===== config.mk =====
export PLATFORM = ihp-sg13g2
export DESIGN_NAME = adder_share_arbiter
export DESIGN_NICKNAME = d
export VERILOG_FILES = /design/src/rtl/adder_share_arbiter.sv
export SDC_FILE = /design/constraint.sdc
export NUM_CORES = 1
export LEC_CHECK = 0
export BUFFER_PORTS_ARGS = -buffer_cell sg13g2_buf_1
export CORE_ASPECT_RATIO = 0.9
export CORE_UTILIZATION = 49
export CTS_CLUSTER_SIZE = 8
export DETAILED_ROUTE_END_ITERATION = 7
export PLACE_DENSITY = 0.83
export SYNTH_ARGS = -nofsm -noshare
export SYNTH_HDL_FRONTEND = slang
export SYNTH_SLANG_ARGS = --single-unit
export TNS_END_PERCENT = 10

===== constraint.sdc =====
create_clock -name clk -period 1.8 [get_ports clk]
set_input_delay 0.54 -clock clk [delete_from_list [all_inputs] [get_ports clk]]
set_output_delay 0.54 -clock clk [all_outputs]
set_load 0.01 [all_outputs]

===== src/rtl/adder_share_arbiter.sv =====
`default_nettype none
// ============================================================================
// Module   : adder_share_arbiter
// Brief    : Round-robin sharing of one pipelined adder among NREQ requesters,
//            with a tag shadow pipe that routes each sum back to its issuer.
// Revision : 1.0
// ============================================================================
module adder_share_arbiter #(
    parameter int WIDTH   = 16,
    parameter int NREQ    = 4,
    parameter int ADD_LAT = 6
) (
    input  logic                  clk,
    input  logic                  rst,
    input  logic                  start,
    input  logic                  flush,
    input  logic [NREQ-1:0]       req_valid,
    output logic [NREQ-1:0]       req_ready,
    input  logic [NREQ*WIDTH-1:0] req_a,
    input  logic [NREQ*WIDTH-1:0] req_b,
    input  logic [NREQ-1:0]       req_cin,
    output logic                  add_v_in,
    output logic [WIDTH-1:0]      add_a,
    output logic [WIDTH-1:0]      add_b,
    output logic                  add_cin,
    input  logic                  add_v_out,
    input  logic [WIDTH-1:0]      add_sum,
    output logic [NREQ-1:0]       resp_valid,
    output logic [WIDTH-1:0]      resp_sum,
    output logic                  idle,
    output logic                  err
);

    localparam int c_id_w  = (NREQ > 1) ? $clog2(NREQ) : 1;
    localparam int c_inf_w = $clog2(ADD_LAT + 2);

    typedef enum logic [1:0] {
        S_IDLE  = 2'd0,
        S_RUN   = 2'd1,
        S_DRAIN = 2'd2
    } state_t;

    state_t             r_state;
    state_t             w_state_nxt;
    logic               w_grant_en;

    logic [c_id_w-1:0]  r_rr_ptr;
    logic [c_inf_w-1:0] r_inflight;
    logic [c_id_w-1:0]  r_issue_id;

    logic               r_add_v_in;
    logic [WIDTH-1:0]   r_add_a;
    logic [WIDTH-1:0]   r_add_b;
    logic               r_add_cin;

    logic [NREQ-1:0]    r_resp_valid;
    logic [WIDTH-1:0]   r_resp_sum;
    logic               r_err;

    logic               r_tag_v  [ADD_LAT];
    logic [c_id_w-1:0]  r_tag_id [ADD_LAT];
    logic               w_exit_v;
    logic [c_id_w-1:0]  w_exit_id;

    logic [WIDTH-1:0]   w_a_arr [NREQ];
    logic [WIDTH-1:0]   w_b_arr [NREQ];

    logic               w_gnt_found;
    logic [c_id_w-1:0]  w_gnt_id;
    logic [c_id_w-1:0]  w_scan;

    // Unpack the flat operand buses so the winner can be selected by index.
    genvar gi;
    generate
        for (gi = 0; gi < NREQ; gi++) begin : g_unpack
            assign w_a_arr[gi] = req_a[gi*WIDTH +: WIDTH];
            assign w_b_arr[gi] = req_b[gi*WIDTH +: WIDTH];
        end
    endgenerate

    // ------------------------------------------------------------------------
    // Control FSM
    // ------------------------------------------------------------------------
    always_ff @(posedge clk) begin
        if (rst) begin
            r_state <= S_IDLE;
        end else begin
            r_state <= w_state_nxt;
        end
    end

    always_comb begin
        w_state_nxt = r_state;
        w_grant_en  = 1'b0;
        case (r_state)
            S_IDLE: begin
                if (start && !flush) begin
                    w_state_nxt = S_RUN;
                end
            end
            S_RUN: begin
                if (flush) begin
                    w_state_nxt = S_DRAIN;
                end else begin
                    w_grant_en = 1'b1;
                end
            end
            S_DRAIN: begin
                // add_v_in covers the op issued just before flush that has not
                // yet entered the tag pipe.
                if ((r_inflight == '0) && !r_add_v_in) begin
                    w_state_nxt = S_IDLE;
                end
            end
            default: begin
                w_state_nxt = S_IDLE;
            end
        endcase
    end

    // ------------------------------------------------------------------------
    // Round-robin search starting just after the last winner
    // ------------------------------------------------------------------------
    always_comb begin
        w_gnt_found = 1'b0;
        w_gnt_id    = '0;
        w_scan      = r_rr_ptr;
        for (int k = 0; k < NREQ; k++) begin
            if (w_scan == c_id_w'(NREQ - 1)) begin
                w_scan = '0;
            end else begin
                w_scan = w_scan + 1'b1;
            end
            if (w_grant_en && !w_gnt_found && req_valid[w_scan]) begin
                w_gnt_found = 1'b1;
                w_gnt_id    = w_scan;
            end
        end
    end

    always_comb begin
        req_ready = '0;
        if (w_gnt_found) begin
            req_ready[w_gnt_id] = 1'b1;
        end
    end

    // ------------------------------------------------------------------------
    // Issue register towards the adder
    // ------------------------------------------------------------------------
    always_ff @(posedge clk) begin
        if (rst) begin
            r_rr_ptr   <= c_id_w'(NREQ - 1);
            r_issue_id <= '0;
            r_add_v_in <= 1'b0;
            r_add_a    <= '0;
            r_add_b    <= '0;
            r_add_cin  <= 1'b0;
        end else begin
            r_add_v_in <= w_gnt_found;
            if (w_gnt_found) begin
                r_rr_ptr   <= w_gnt_id;
                r_issue_id <= w_gnt_id;
                r_add_a    <= w_a_arr[w_gnt_id];
                r_add_b    <= w_b_arr[w_gnt_id];
                r_add_cin  <= req_cin[w_gnt_id];
            end
        end
    end

    // ------------------------------------------------------------------------
    // Tag shadow pipe: stage 0 captures the op the adder samples this edge,
    // so the last stage lines up with the adder's v_out.
    // ------------------------------------------------------------------------
    always_ff @(posedge clk) begin
        if (rst) begin
            for (int s = 0; s < ADD_LAT; s++) begin
                r_tag_v[s]  <= 1'b0;
                r_tag_id[s] <= '0;
            end
        end else begin
            r_tag_v[0]  <= r_add_v_in;
            r_tag_id[0] <= r_issue_id;
            for (int s = 1; s < ADD_LAT; s++) begin
                r_tag_v[s]  <= r_tag_v[s-1];
                r_tag_id[s] <= r_tag_id[s-1];
            end
        end
    end

    assign w_exit_v  = r_tag_v[ADD_LAT-1];
    assign w_exit_id = r_tag_id[ADD_LAT-1];

    // ------------------------------------------------------------------------
    // Response routing, error flag and in-flight counter
    // ------------------------------------------------------------------------
    always_ff @(posedge clk) begin
        if (rst) begin
            r_resp_valid <= '0;
            r_resp_sum   <= '0;
            r_err        <= 1'b0;
            r_inflight   <= '0;
        end else begin
            r_resp_valid <= '0;
            // A v_out without a live tag is a leftover from before reset.
            if (w_exit_v && add_v_out) begin
                r_resp_valid[w_exit_id] <= 1'b1;
                r_resp_sum              <= add_sum;
            end
            if (w_exit_v && !add_v_out) begin
                r_err <= 1'b1;
            end
            case ({r_add_v_in, w_exit_v})
                2'b10:   r_inflight <= r_inflight + 1'b1;
                2'b01:   r_inflight <= r_inflight - 1'b1;
                default: r_inflight <= r_inflight;
            endcase
        end
    end

    assign add_v_in   = r_add_v_in;
    assign add_a      = r_add_a;
    assign add_b      = r_add_b;
    assign add_cin    = r_add_cin;
    assign resp_valid = r_resp_valid;
    assign resp_sum   = r_resp_sum;
    assign err        = r_err;
    assign idle       = (r_state == S_IDLE) && (r_inflight == '0);

endmodule
`default_nettype wire


* Word level (Yosys, flattened, before mapping) *
Memory sizes are Yosys's and may differ from the RTL's.
Index checks and enable logic that the tools add are counted.
Widths: inputs -> output; s select.

cells by class
  magnitude comparators = 9
  bitwise operators = 14
  add/subtract/negate cells = 6
  reductions and logical operators = 25
  muxes and demuxes = 55
  eq/ne operators = 11

operators by type and width
  operator             count
  $bmux 16 s2          2
  $mux 16              4
  $mux 2               17
  $mux 1               22
  $lt 2x3->1 const B   6
  $logic_and 1x1->1    14
  $eq 2x2->1 const B   6
  $or 1x1->1           12
  $bmux 1 s2           5
  $add 2x1->2 const B  4
  $logic_not 1->1      6
  $ne 2x2->1 const B   3
  $pmux 2 s3           1
  $pmux 3 s2           1
  $demux 1 s2          2
  $eq 2x1->1 const B   2
  $ge 2x1->1 const B   2
  $mux 4               1
  $add 3x1->3 const B  1
  $ge 3x3->1 const B   1
  $logic_not 3->1      1
  $not 2->3            1
  $reduce_and 3->1     1
  $sub 3x1->3 const B  1
  4 further kinds      4

word-level totals
  memories = 2
  bits in registers = 64
  logic and storage cells = 133
  output and inout bits = 60
  input port bits = 157
  bits in writable memories = 18

memories
  name      words  bits a word  read ports  clocked after Yosys merged registers in  write ports  line  RTL
  r_tag_id  6      2            6           0                                        6            61    logic [c_id_w-1:0] r_tag_id [ADD_LAT];
  r_tag_v   6      1            6           0                                        6            60    logic r_tag_v [ADD_LAT];

* Longest topological paths before layout *
Gate-level depths: netlist (run 1).

  word-level depth = 23
  mapped depth = 9
  gate-level depth less buffers = 6

* Worst setup path before layout (run 1) *
Ideal clock, no wire load.

  path kind = input-to-output
  start point = in req_valid[2]
  end point = out req_ready[1]
  stages on the path = 8
  buffers on the path = 3
  data required time = 1.260 ns
  setup slack = 0.026 ns
  arrival = 1.234 ns
  cell sequence = nand2b_1 -> a21o_1 -> nand3_1 -> buf_4 -> nand2_1 -> buf_2 -> buf_2 -> nor2_1

between the ends
  cells in the longest elaborated chain, start to end = 21
  elaborated cells on any way between the ends = 32
  classes of those cells = 2 x order compare; 19 x mux; 11 x reduce/logical

RTL lines
  what                                                                   line  RTL
  start, declared                                                        17    input logic [NREQ-1:0] req_valid,
  $bmux 1 s2                                                             134   if (w_grant_en && !w_gnt_found && req_valid[w_scan]) begin
  $mux 1 (implied by the code)                                           134
  $logic_and 1x1->1                                                      134
  $mux 1                                                                 134
  $logic_not 1->1                                                        134
  $logic_and 1x1->1 (2 in series)                                        134
  $mux 1                                                                 134
  $logic_not 1->1                                                        134
  (+3 left out)                                                          --
  $logic_not 1->1                                                        134
  $logic_and 1x1->1 (2 in series)                                        134
  $mux 2                                                                 134
  $lt 2x3->1 (implied by the code) / $ge 2x1->1 (equally long branches)  144   req_ready[w_gnt_id] = 1'b1;
  $logic_and 1x1->1 (implied by the code)                                144
  $mux 1 (implied by the code)                                           144
  $demux 1 s2                                                            144
  $mux 4 (*)                                                             143   if (w_gnt_found) begin
  end, declared                                                          18    output logic [NREQ-1:0] req_ready,

Mark *: on every way between the ends. The rest lies on a longest branch, timed or not. The select of a mux whose other input is x is not followed.

* Worst setup path in the final report (run 1) *
  start point = in req_valid[1]
  end point = out req_ready[0]

Same word-level chain as after synthesis.

==> reports/metrics.csv, run 1 <==
stage,metric,value,unit
outcome,status,"complete, but fails checks",
outcome,violations in the final reports,max-fanout violations,
critical_path,RR Endpoint,add_b[12],
grt,global-route wire length before repair,29700,um
sta,worst slew margin relative to its limit,90.6,%
grt,global routing Metal2 resource utilization,25.4,%
grt,Metal3 routing resource usage after global routing,16.2,%
floorplanning,die height,154,um
synth,portion of the post-synthesis area used by sequential elements,52.5,%
synth,flip-flop and latch count after synthesis,82,
clocking,Root Driver,buf_4,
synth,portion of synthesized cell area occupied by the leading cell type,52.5,%
clocking,Clock H-tree levels,4,
placement,global placement routability congestion,0.632,
drt,Vias per Instance,5.37,
placement,detailed placer's ending HPWL,16600,um
critical_path,depth of the most critical reg-to-reg path,16,
floorplanning,# rows,30,
sta,unrepaired setup endpoints after global routing,true,
job,MaxCap Viol Count,0,
cells_and_area,count of inserted antenna diode cells,0,
synth,post-synthesis cell type with the largest combined area,dfrbpq_1,
worst_hold_path,number of stages on the worst hold path,1,
critical_path,R2R Path Start,r_rr_ptr[0],
pwr,LEAKAGE,322,nW
drt,wire length after detailed routing,20000,um
floorplanning,Top Ports,217,
grt,global-route usage over all layers,10.2,%
worst_hold_path,WHS Endpoint,r_tag_v[2],
grt,global route total overflow,0,
grt,number of global-route vias before repair,4413,
pwr,power per cell area,379,nW/um2
pwr,power consumption,4.04,mW
clocking,clock edge transition at the registers on the reported setup and hold paths,0.03,ns
critical_path,CP max FO,5,
drt,number of search-and-repair iterations in the first detailed-routing pass,4,
grt,most crowded layer after global routing,Metal2,
critical_path,flop-to-flop setup slack,0.08,ns
clocking,clock tree from TritonCTS,done,
sta,pins over their fanout limit,1,
sta,final slew viol count,0,
drt,detailed-route via count,4317,
sta,final hold violation count,0,
critical_path,critical path class,in -> out,
floorplanning,area of the die,25600,um2
placement,worst setup slack before clock tree synthesis,-0.0475,ns
worst_hold_path,critical hold path startpoint,r_tag_v[1],
sta,fraction of the cycle the final worst path needs,99.7,%
floorplanning,starting density of the core,51.5,%
critical_path,Crit path arrival time,1.25,ns
critical_path,Worst Setup End Kind,output pin,
sta,endpoints failing setup,0,
sta,slew at the pin with the worst max-slew slack,0.236,ns
floorplanning,horizontal extent of the die,167,um
placement,placement-stage cell area,9950,um2
clocking,clock sink total,82,
synth,synthesis warning total,1,
sta,min setup slack post-route,0.00515,ns
clocking,Num CTS Buffers,17,
cells_and_area,filler cell count in the final layout,715,
clocking,worst-skew pair later-pin latency,0.33,ns
pwr,maximum vdd ir drop,9.04,mV
drt,DRC violation total after the first TritonRoute iteration,228,
synth,post-synthesis average cell area,17.8,um2
grt,number of antenna violations at the first check in global routing,0,
synth,count of different cell masters after synthesis,32,
drt,remaining antenna violation count after routing,0,
placement,number of buffer cells added on primary ports,216,
sta,worst clock skew,0.00332,ns
floorplanning,Std-Cell Core Area,14900,um2
grt,largest net degree at the start of global routing,17,
synth,gate count after technology mapping,429,
critical_path,data required time of the critical path,1.26,ns
clocking,"buffers from clock root to sink, at most",2,
synth,"top cells by area, synth","dfrbpq_1 53%, nand3_1 10%, mux2_1 8.1%",
cells_and_area,Area Growth Syn to Fin,39.2,%
drt,average wire per cell in the routed design,24.9,um
critical_path,kind of start point of the critical path,input port,
drt,drt drc,0,
sta,Fmax achieved,0.557,GHz
cells_and_area,fraction of final layout cells sized beyond drive strength 1,6.84,%
sta,Tmin final,1.79,ns
worst_hold_path,path type of the worst min-delay path,reg -> reg,
cells_and_area,nets@finish,949,
grt,GR Layer Usage Metal4,0.429,%
synth,Netlist Area Pre-Place,7650,um2
floorplanning,number of well-tap cells placed,0,
cells_and_area,Finished Cell Area,10700,um2
==> worst max-delay path, stage by stage <==
cell	delay [ns]
buf_16	0.06
nor2b_2	0.08
o21ai_1	0.10
nand3_1	0.14
nor3_1	0.20
buf_1	0.14
==> area by class of cell <==
class | instances | area [um2] | share of cell area, %
Clock buffer | 17 | 392 | 3.68
Clock inverter | 14 | 76.2 | 0.716
Inverter | 5 | 29.0 | 0.273
Multi-Input combinational cell | 308 | 3160 | 29.7
Sequential cell | 82 | 4020 | 37.7
Tie cell | 82 | 595 | 5.59
Timing Repair Buffer | 296 | 2380 | 22.3
==> power breakdown <==
part / switching [mW] / internal (mW)
Combinational: 0.165 / 0.183
Clock: 0.490 / 0.693
Sequential: 0.0119 / 2.49
Total: 0.667 / 3.37
==> placed cells by master, fill, tap and decap left out, drive strengths merged, types with 3 or more instances in the layout <==
cell	netlist	final
a22oi	31	31
or3	3	3
and2	4	4
nor3	8	8
a21oi	25	25
o21ai	8	8
nand2	40	40
dfrbpq	82	82
nor4	5	5
nor2	20	20
or2	3	3
nand3	88	88
nand2b	7	7
tiehi	1	82
mux2	34	34
inv	5	19
buf	33	313
nor2b	26	26
==> stage by stage <==
| step | util, % | hold slack [ns] | std cells | TNS (ns) |
|---|---|---|---|---|
| 3_5_place_dp | 67.0 | 0.251 | 757 | -0.476 |
| 3_3_place_gp | 67.0 | 0.250 | 757 | -0.00274 |
| 5_1_grt | 71.7 | 0.267 | 804 | -0.138 |
| 4_1_cts | 70.1 | 0.256 | 788 | 0 |
| 2_1_floorplan | - | 0.246 | 510 | 0 |
| 6_report | 71.7 | 0.257 | 804 | 0 |
==> sequential cells by signal, summed over array words and instances, names as in the netlist <==
signal      flops
add_a          16
add_b          16
add_cin         1
add_v_in        1
err             1
r_inflight      3
r_issue_id      2
r_rr_ptr        2
r_state         2
r_tag_id       12
r_tag_v         6
resp_sum       16
resp_valid      4
==> what timing repair did <==
| action | in CTS | in global routing |
|---|---|---|
| endpoints found under the hold margin | 0 | 0 |
| gates resized for setup | 2 | 17 |
| hold buffers | 0 | 0 |
| setup buffers | 0 | 17 |
| pin swaps | 0 | 7 |
| endpoints found under the setup margin | 2 | 4 |
==> cells by family after synthesis <==
kind of cell / after synthesis / share of synthesized area [%]
buffers and inverters: 38 / 6.36
flip-flops: 82 / 52.5
other: 1 / 0.0949
AO/OA/AOI/OAI: 65 / 8.55
AND/OR/NAND/NOR: 206 / 23.8
XOR/XNOR: 3 / 0.569
multiplexers: 34 / 8.07
==> per-layer routing <==
layer / share of wire [%] / wire, um / vias up
Metal2: 52 / 10300 / 1923
Metal1: - / - / 2239
Metal3: 44 / 8770 / 155
Metal5: 0 / 0 / -
Metal4: 4.6 / 916 / 0
==> worst max path at each step <==
| stage | start | end | slack, ns | cells after the start |
|---|---|---|---|---|
| after floorplan | req_valid[2] | req_ready[1] | 0.03 | 8 |
| after global placement | req_valid[3] | add_b[2] | -0.003 | 10 |
| after detailed placement | req_valid[1] | add_b[9] | -0.05 | 11 |
| after CTS | req_valid[1] | req_ready[1] | 0.007 | 8 |
| after global routing | req_valid[2] | add_b[12] | -0.07 | 18 |
| final | req_valid[1] | req_ready[0] | 0.005 | 6 |
==> cells in the mapped netlist <==
master and instances:
nand3_1 88, dfrbpq_1 82, nand2_1 40, mux2_1 34, a22oi_1 31, nor2b_1 25, a21oi_1 24, nor2_1 18
buf_1 11, buf_4 10, buf_2 8, o21ai_1 8, nand2b_1 7, nor3_1 6, and2_1 4, inv_1 4
nor4_1 4, buf_16 3, or2_1 3, or3_1 3, and3_1 2, nor2_2 2, nor3_2 2, xnor2_1 2
a21o_1 1, a21oi_2 1, buf_8 1, inv_2 1, nor2b_2 1, nor4_2 1, tiehi 1, xor2_1 1
Note: power is estimated with default switching activity, not from simulation.
==> run 2, diff against run 1 <==
Settings changed: CORE_MARGIN set to 18, CTS_BUF_LIST set to sg13g2_buf_4 sg13g2_buf_8.
==> run 2 against run 1 <==
  * The run ends with max-fanout violations, negative setup slack unresolved
  * Final area hardly changed
  * Utilization down 2.4 points
  * Clock power barely moved
  * Critical path type is now in -> reg
==> reports/metrics.csv, run 2 (synthesis gave the netlist of run 1 again) <==
stage,metric,value,unit
critical_path,Top delay family on crit path,buffers and inverters,
clocking,count of hold-fix buffers inserted at cts,0,
sta,worst slew margin relative to its limit,92.2,%
drt,number of search-and-repair iterations in the first detailed-routing pass,4,
clocking,Num CTS Buffers,17,
sta,hold slack final,0.259,ns
sta,pins over their fanout limit,1,
worst_hold_path,path type of the worst min-delay path,reg -> reg,
drt,drt drc,0,
pwr,power consumption,4.04,mW
pwr,maximum vdd ir drop,9.33,mV
job,MaxCap Viol Count,0,
floorplanning,Std-Cell Core Area,15400,um2
cells_and_area,count of inserted antenna diode cells,0,
grt,largest net degree at the start of global routing,17,
drt,Vias per Instance,5.28,
floorplanning,number of well-tap cells placed,0,
drt,Metal3 WL post-DR,8610,um
floorplanning,area of the die,25900,um2
grt,global route total overflow,0,
cells_and_area,most frequent standard cell in the layout excluding fill and tap cells,buf_1,
critical_path,critical path class,in -> reg,
critical_path,Buffers & Inverters on Critical Path,13,
grt,global-route wire length before repair,29100,um
outcome,violations in the final reports,"max-fanout violations, negative setup slack",
critical_path,Crit path arrival time,2.08,ns
floorplanning,# rows,31,
drt,DRT Metal2 WL,10300,um
sta,endpoints failing setup,4,
clocking,clock sink total,82,
critical_path,CP max FO,4,
sta,Tmin final,1.88,ns
drt,average wire per cell in the routed design,24.4,um
outcome,status,"complete, but fails checks",
grt,global-route usage over all layers,10.0,%
sta,slew at the pin with the worst max-slew slack,0.195,ns
sta,worst clock skew,0.00302,ns
floorplanning,starting density of the core,49.8,%
clocking,"buffers from clock root to sink, at most",2,
drt,Routed Metal4 length,784,um
critical_path,kind of start point of the critical path,input port,
drt,DRC violation total after the first TritonRoute iteration,234,
placement,number of buffer cells added on primary ports,216,
grt,number of antenna violations at the first check in global routing,0,
critical_path,worst path cell trace,buf_2 > buf_1 > nor2_1 > nor2_1 > a21oi_2 > nand2_2 > buf_1 > buf_1 > buf_1 > buf_1 > buf_1 > buf_1 > buf_1 > buf_1 > buf_1 > buf_1 > buf_2 > nor2_1 > nor4_1,
floorplanning,Top Ports,217,
pwr,power per cell area,379,nW/um2
drt,detailed-route via count,4276,
cells_and_area,fraction of final layout cells sized beyond drive strength 1,8.15,%
cells_and_area,"leading cell types in the layout, fill and taps excluded","268 x buf_1, 88 x nand3_1, 82 x tiehi, 81 x dfrbpq_1, 38 x nand2_1",
clocking,Clock H-tree levels,4,
critical_path,Worst Setup End Kind,flip-flop,
sta,min setup slack post-route,-0.0829,ns
cells_and_area,nets@finish,955,
critical_path,CP max-delay cell,a21oi_2,
clocking,clock edge transition at the registers on the reported setup and hold paths,0.04,ns
clocking,Root Driver,buf_4,
pwr,LEAKAGE,352,nW
sta,final hold violation count,0,
clocking,clock tree from TritonCTS,done,
sta,Fmax achieved,0.531,GHz
drt,remaining antenna violation count after routing,0,
critical_path,data required time of the critical path,2.00,ns
placement,global placement routability congestion,0.617,
sta,unrepaired setup endpoints after global routing,true,
sta,final slew viol count,0,
grt,number of global-route vias before repair,4396,
critical_path,Worst path max stage delay,0.14,ns
cells_and_area,Area Growth Syn to Fin,39.1,%
floorplanning,die height,155,um
clocking,worst-skew pair later-pin latency,0.34,ns
drt,wire length after detailed routing,19700,um
floorplanning,horizontal extent of the die,168,um
sta,fraction of the cycle the final worst path needs,105,%
critical_path,Worst path most repeated cell,buf_1,
placement,detailed placer's ending HPWL,16500,um
==> run 2: cell types whose count changed in the layout (fill, tap and decap cells not counted), sizes merged <==
cell  delta
buf      +6
==> run 2: layer usage <==
metal / track usage (%) / part of all wire [%] / up-vias
Metal5: 0 / 0 / -
Metal4: 0.0894 / 4.0 / 0
Metal3: 15.5 / 44 / 130
Metal2: 25.9 / 52 / 1892
Metal1: - / - / 2254
==> run 2: through the flow <==
step,setup WS (ns),std cells,instance area [um2],TNS (ns),utilization (%)
after global routing,-0.179,810,10600,-0.619,69.3
final,-0.0829,810,10600,-0.169,69.3
after CTS,-0.0270,793,10500,-0.0339,68.1
after global placement,-0.0362,759,9950,-0.189,64.8
after detailed placement,-0.0914,759,9950,-1.56,64.8
after floorplan,0.0259,510,8240,0,-
==> run 2: repair_timing <==
action,4_1_cts,5_1_grt
pin swaps,2,4
setup buffers,3,17
gates resized for setup,6,16
setup endpoints to repair,4,4
==> run 2: area by class of cell <==
cell class | count | area [um2]
Clock inverter | 14 | 76.2
Clock buffer | 17 | 392
Fill cell | 745 | 4710
Timing Repair Buffer | 302 | 2370
Tie cell | 82 | 595
Sequential cell | 82 | 4020
Multi-Input combinational cell | 308 | 3160
Inverter | 5 | 29.0
==> run 2: where the power goes <==
group / switching, mW / internal (mW)
Sequential: 0.0119 / 2.50
Combinational: 0.166 / 0.177
Clock: 0.491 / 0.694
Total: 0.669 / 3.37
==> run 2: worst paths after layout <==
path,end,depth (start not counted),start,slack (ns)
worst max register to register,add_b[12],18,r_rr_ptr[0],-0.03
worst min-delay path,r_tag_id[4][0],1,r_tag_id[3][0],0.26
worst max-delay path,add_b[12],19,req_valid[1],-0.08
worst min register to register,r_tag_id[4][0],1,r_tag_id[3][0],0.26
==> run 2: worst reg2reg max path, stage by stage, from the launching register on <==
cell	delay, ns
dfrbpq_2	0.20
nand2b_1	0.10
buf_1	0.08
o21ai_1	0.10
a21oi_2	0.11
nand2_2	0.08
buf_1	0.08
buf_1	0.08
buf_1	0.09
buf_1	0.09
buf_1	0.07
buf_1	0.08
buf_1	0.07
buf_1	0.06
buf_1	0.07
buf_1	0.08
buf_2	0.10
nor2_1	0.05
nor4_1	0.11
==> run 3, diff against run 2 <==
--- a/config.mk
+++ b/config.mk
@@ -14,4 +14,5 @@
 export DETAILED_ROUTE_END_ITERATION = 7
 export PLACE_DENSITY = 0.83
+export SLEW_MARGIN = 40
 export SYNTH_ARGS = -nofsm -noshare
 export SYNTH_HDL_FRONTEND = slang
==> constraint.sdc (replaced) <==
create_clock -name clk -period 1.8 [get_ports clk]
set_input_delay 0.27 -clock clk [delete_from_list [all_inputs] [get_ports clk]]
set_output_delay 0.27 -clock clk [all_outputs]
set_load 0.01 [all_outputs]
==> run 3 against run 2 <==
  * The flow finishes with violations (max-fanout violations)
  * Final area fell by 3.5%
  * Wire length fell by 1.5%
  * Cell count fell by 4.0%
  * Highest routed layer is now Metal5
  * Clock power barely moved
  * Power fell by 0.85%
  * First-iteration DRC count fell by 16%
  * Critical endpoint is now req_ready[3]
  * Largest power group unchanged
  * Setup slack improved by 0.23 ns
  * Sequential power barely moved
  * Worst hold slack got worse by 0.15 ns
  * Die area did not move
==> reports/metrics.csv, run 3 (synthesis gave the netlist of run 1 again) <==
stage,metric,value,unit
clocking,worst-skew pair later-pin latency,0.33,ns
sta,Fmax achieved,0.603,GHz
pwr,LEAKAGE,366,nW
sta,fraction of the cycle the final worst path needs,92.1,%
drt,average wire per cell in the routed design,25.0,um
pwr,maximum vdd ir drop,9.62,mV
clocking,count of hold-fix buffers inserted at cts,0,
critical_path,Worst Setup End Kind,output pin,
critical_path,startpoint of the worst setup timing path,r_rr_ptr[0],
sta,Setup Total Neg Slack,0,ns
clocking,clock edge transition at the registers on the reported setup and hold paths,0.04,ns
grt,number of global-route vias before repair,4393,
grt,global route total overflow,0,
sta,min setup slack post-route,0.142,ns
clocking,Root Driver,buf_4,
critical_path,CP max FO,7,
cells_and_area,Area Growth Syn to Fin,34.3,%
floorplanning,area of the die,25900,um2
sta,pins over their fanout limit,1,
drt,drt drc,0,
sta,final hold violation count,0,
clocking,post-CTS repair timing setup buffer count,0,
clocking,clock sink total,82,
cells_and_area,fraction of final layout cells sized beyond drive strength 1,4.63,%
critical_path,Buffers & Inverters on Critical Path,4,
floorplanning,Std-Cell Core Area,15400,um2
sta,worst slew margin relative to its limit,89.5,%
floorplanning,horizontal extent of the die,168,um
sta,slew at the pin with the worst max-slew slack,0.264,ns
worst_hold_path,path type of the worst min-delay path,in -> reg,
sta,worst clock skew,0.00256,ns
sta,endpoints failing setup,0,
clocking,Num CTS Buffers,17,
clocking,clock tree from TritonCTS,done,
cells_and_area,most frequent standard cell in the layout excluding fill and tap cells,buf_1,
job,MaxCap Viol Count,0,
drt,detailed-route via count,4185,
placement,number of buffer cells added on primary ports,216,
grt,largest net degree at the start of global routing,17,
floorplanning,starting density of the core,49.8,%
critical_path,Top delay family on crit path,buffers and inverters,
clocking,number of gates given a new drive strength after cts,0,
floorplanning,Top Ports,217,
grt,global-route wire length before repair,29400,um
floorplanning,# rows,31,
clocking,Clock H-tree levels,4,
critical_path,R2R Path Start,r_state[0],
cells_and_area,"leading cell types in the layout, fill and taps excluded","259 x buf_1, 88 x nand3_1, 82 x dfrbpq_1, 82 x tiehi, 40 x nand2_1",
critical_path,data required time of the critical path,1.53,ns
placement,detailed placer's ending HPWL,16600,um
drt,wire length after detailed routing,19400,um
drt,remaining antenna violation count after routing,0,
sta,Tmin final,1.66,ns
grt,global-route usage over all layers,10.1,%
sta,unrepaired setup endpoints after global routing,false,
critical_path,critical path class,reg -> out,
drt,DRC violation total after the first TritonRoute iteration,197,
critical_path,CP max-delay cell,dfrbpq_1,
worst_hold_path,critical hold path startpoint,add_sum[14],
critical_path,Crit path arrival time,1.39,ns
placement,global placement routability congestion,0.623,
drt,number of search-and-repair iterations in the first detailed-routing pass,4,
clocking,"buffers from clock root to sink, at most",2,
grt,number of antenna violations at the first check in global routing,0,
critical_path,worst path cell trace,nand2b_1 > a21o_1 > nand3_1 > buf_4 > buf_4 > buf_1 > nor2b_1 > buf_1,
critical_path,kind of start point of the critical path,flip-flop,
outcome,status,"complete, but fails checks",
floorplanning,number of well-tap cells placed,0,
floorplanning,die height,155,um
placement,worst setup slack before clock tree synthesis,0.177,ns
cells_and_area,nets@finish,923,
cells_and_area,count of inserted antenna diode cells,0,
sta,final slew viol count,0,
outcome,violations in the final reports,max-fanout violations,
pwr,power per cell area,389,nW/um2
critical_path,Worst path max stage delay,0.22,ns
drt,Vias per Instance,5.38,
-- run 3: worst reg2reg max path, delay by kind of cell, from the launching register on --
family | cells | stage delay [ns]
and+or+nand+nor | 4 | 0.66
buffers and inverters | 3 | 0.35
DFF | 1 | 0.24
AOI/OAI and AO/OA | 1 | 0.13
-- run 3: area by class of cell --
type,count,area [um2]
fill,775,5080
sequential,82,4020
multi-input combinational,308,3140
timing repair buffer,270,2020
tie,82,595
clock buffer,17,392
clock inverter,14,76.2
inverter,5,29.0
-- run 3: power by group --
part | internal, mW | switching [mW]
registers | 2.49 | 0.0122
clock network | 0.693 | 0.484
logic | 0.158 | 0.159
total | 3.35 | 0.655
-- run 3: through the flow --
| stage | utilization (%) | power, mW | area [um2] | cells | hold WS (ns) |
|---|---|---|---|---|---|
| 2_1_floorplan | - | 2.71 | 8240 | 510 | 0.246 |
| 3_3_place_gp | 63.8 | 2.83 | 9790 | 746 | 0.249 |
| 3_5_place_dp | 63.8 | 2.84 | 9790 | 746 | 0.253 |
| 4_1_cts | 66.8 | 4.02 | 10300 | 777 | 0.0918 |
| 5_1_grt | 66.9 | 4.12 | 10300 | 778 | 0.0842 |
| 6_report | 66.9 | 4.00 | 10300 | 778 | 0.108 |
-- run 3: per-layer routing --
| layer | track usage [%] | wire (um) | part of all wire, % | up-vias |
|---|---|---|---|---|
| Metal1 | - | - | - | 2190 |
| Metal3 | 15.5 | 8640 | 44 | 153 |
| Metal4 | 0.268 | 820 | 4.2 | 2 |
| Metal2 | 26.1 | 9980 | 51 | 1840 |
| Metal5 | 0 | 10 | 0.051 | - |
-- run 3: final timing paths --
kind / to / slack (ns) / depth (start not counted)
worst max-delay path: req_ready[3] / 0.14 / 8
worst min-delay path: resp_sum[14] / 0.11 / 3
worst max register to register: add_a[6] / 0.29 / 8
worst min register to register: r_tag_v[4] / 0.26 / 1
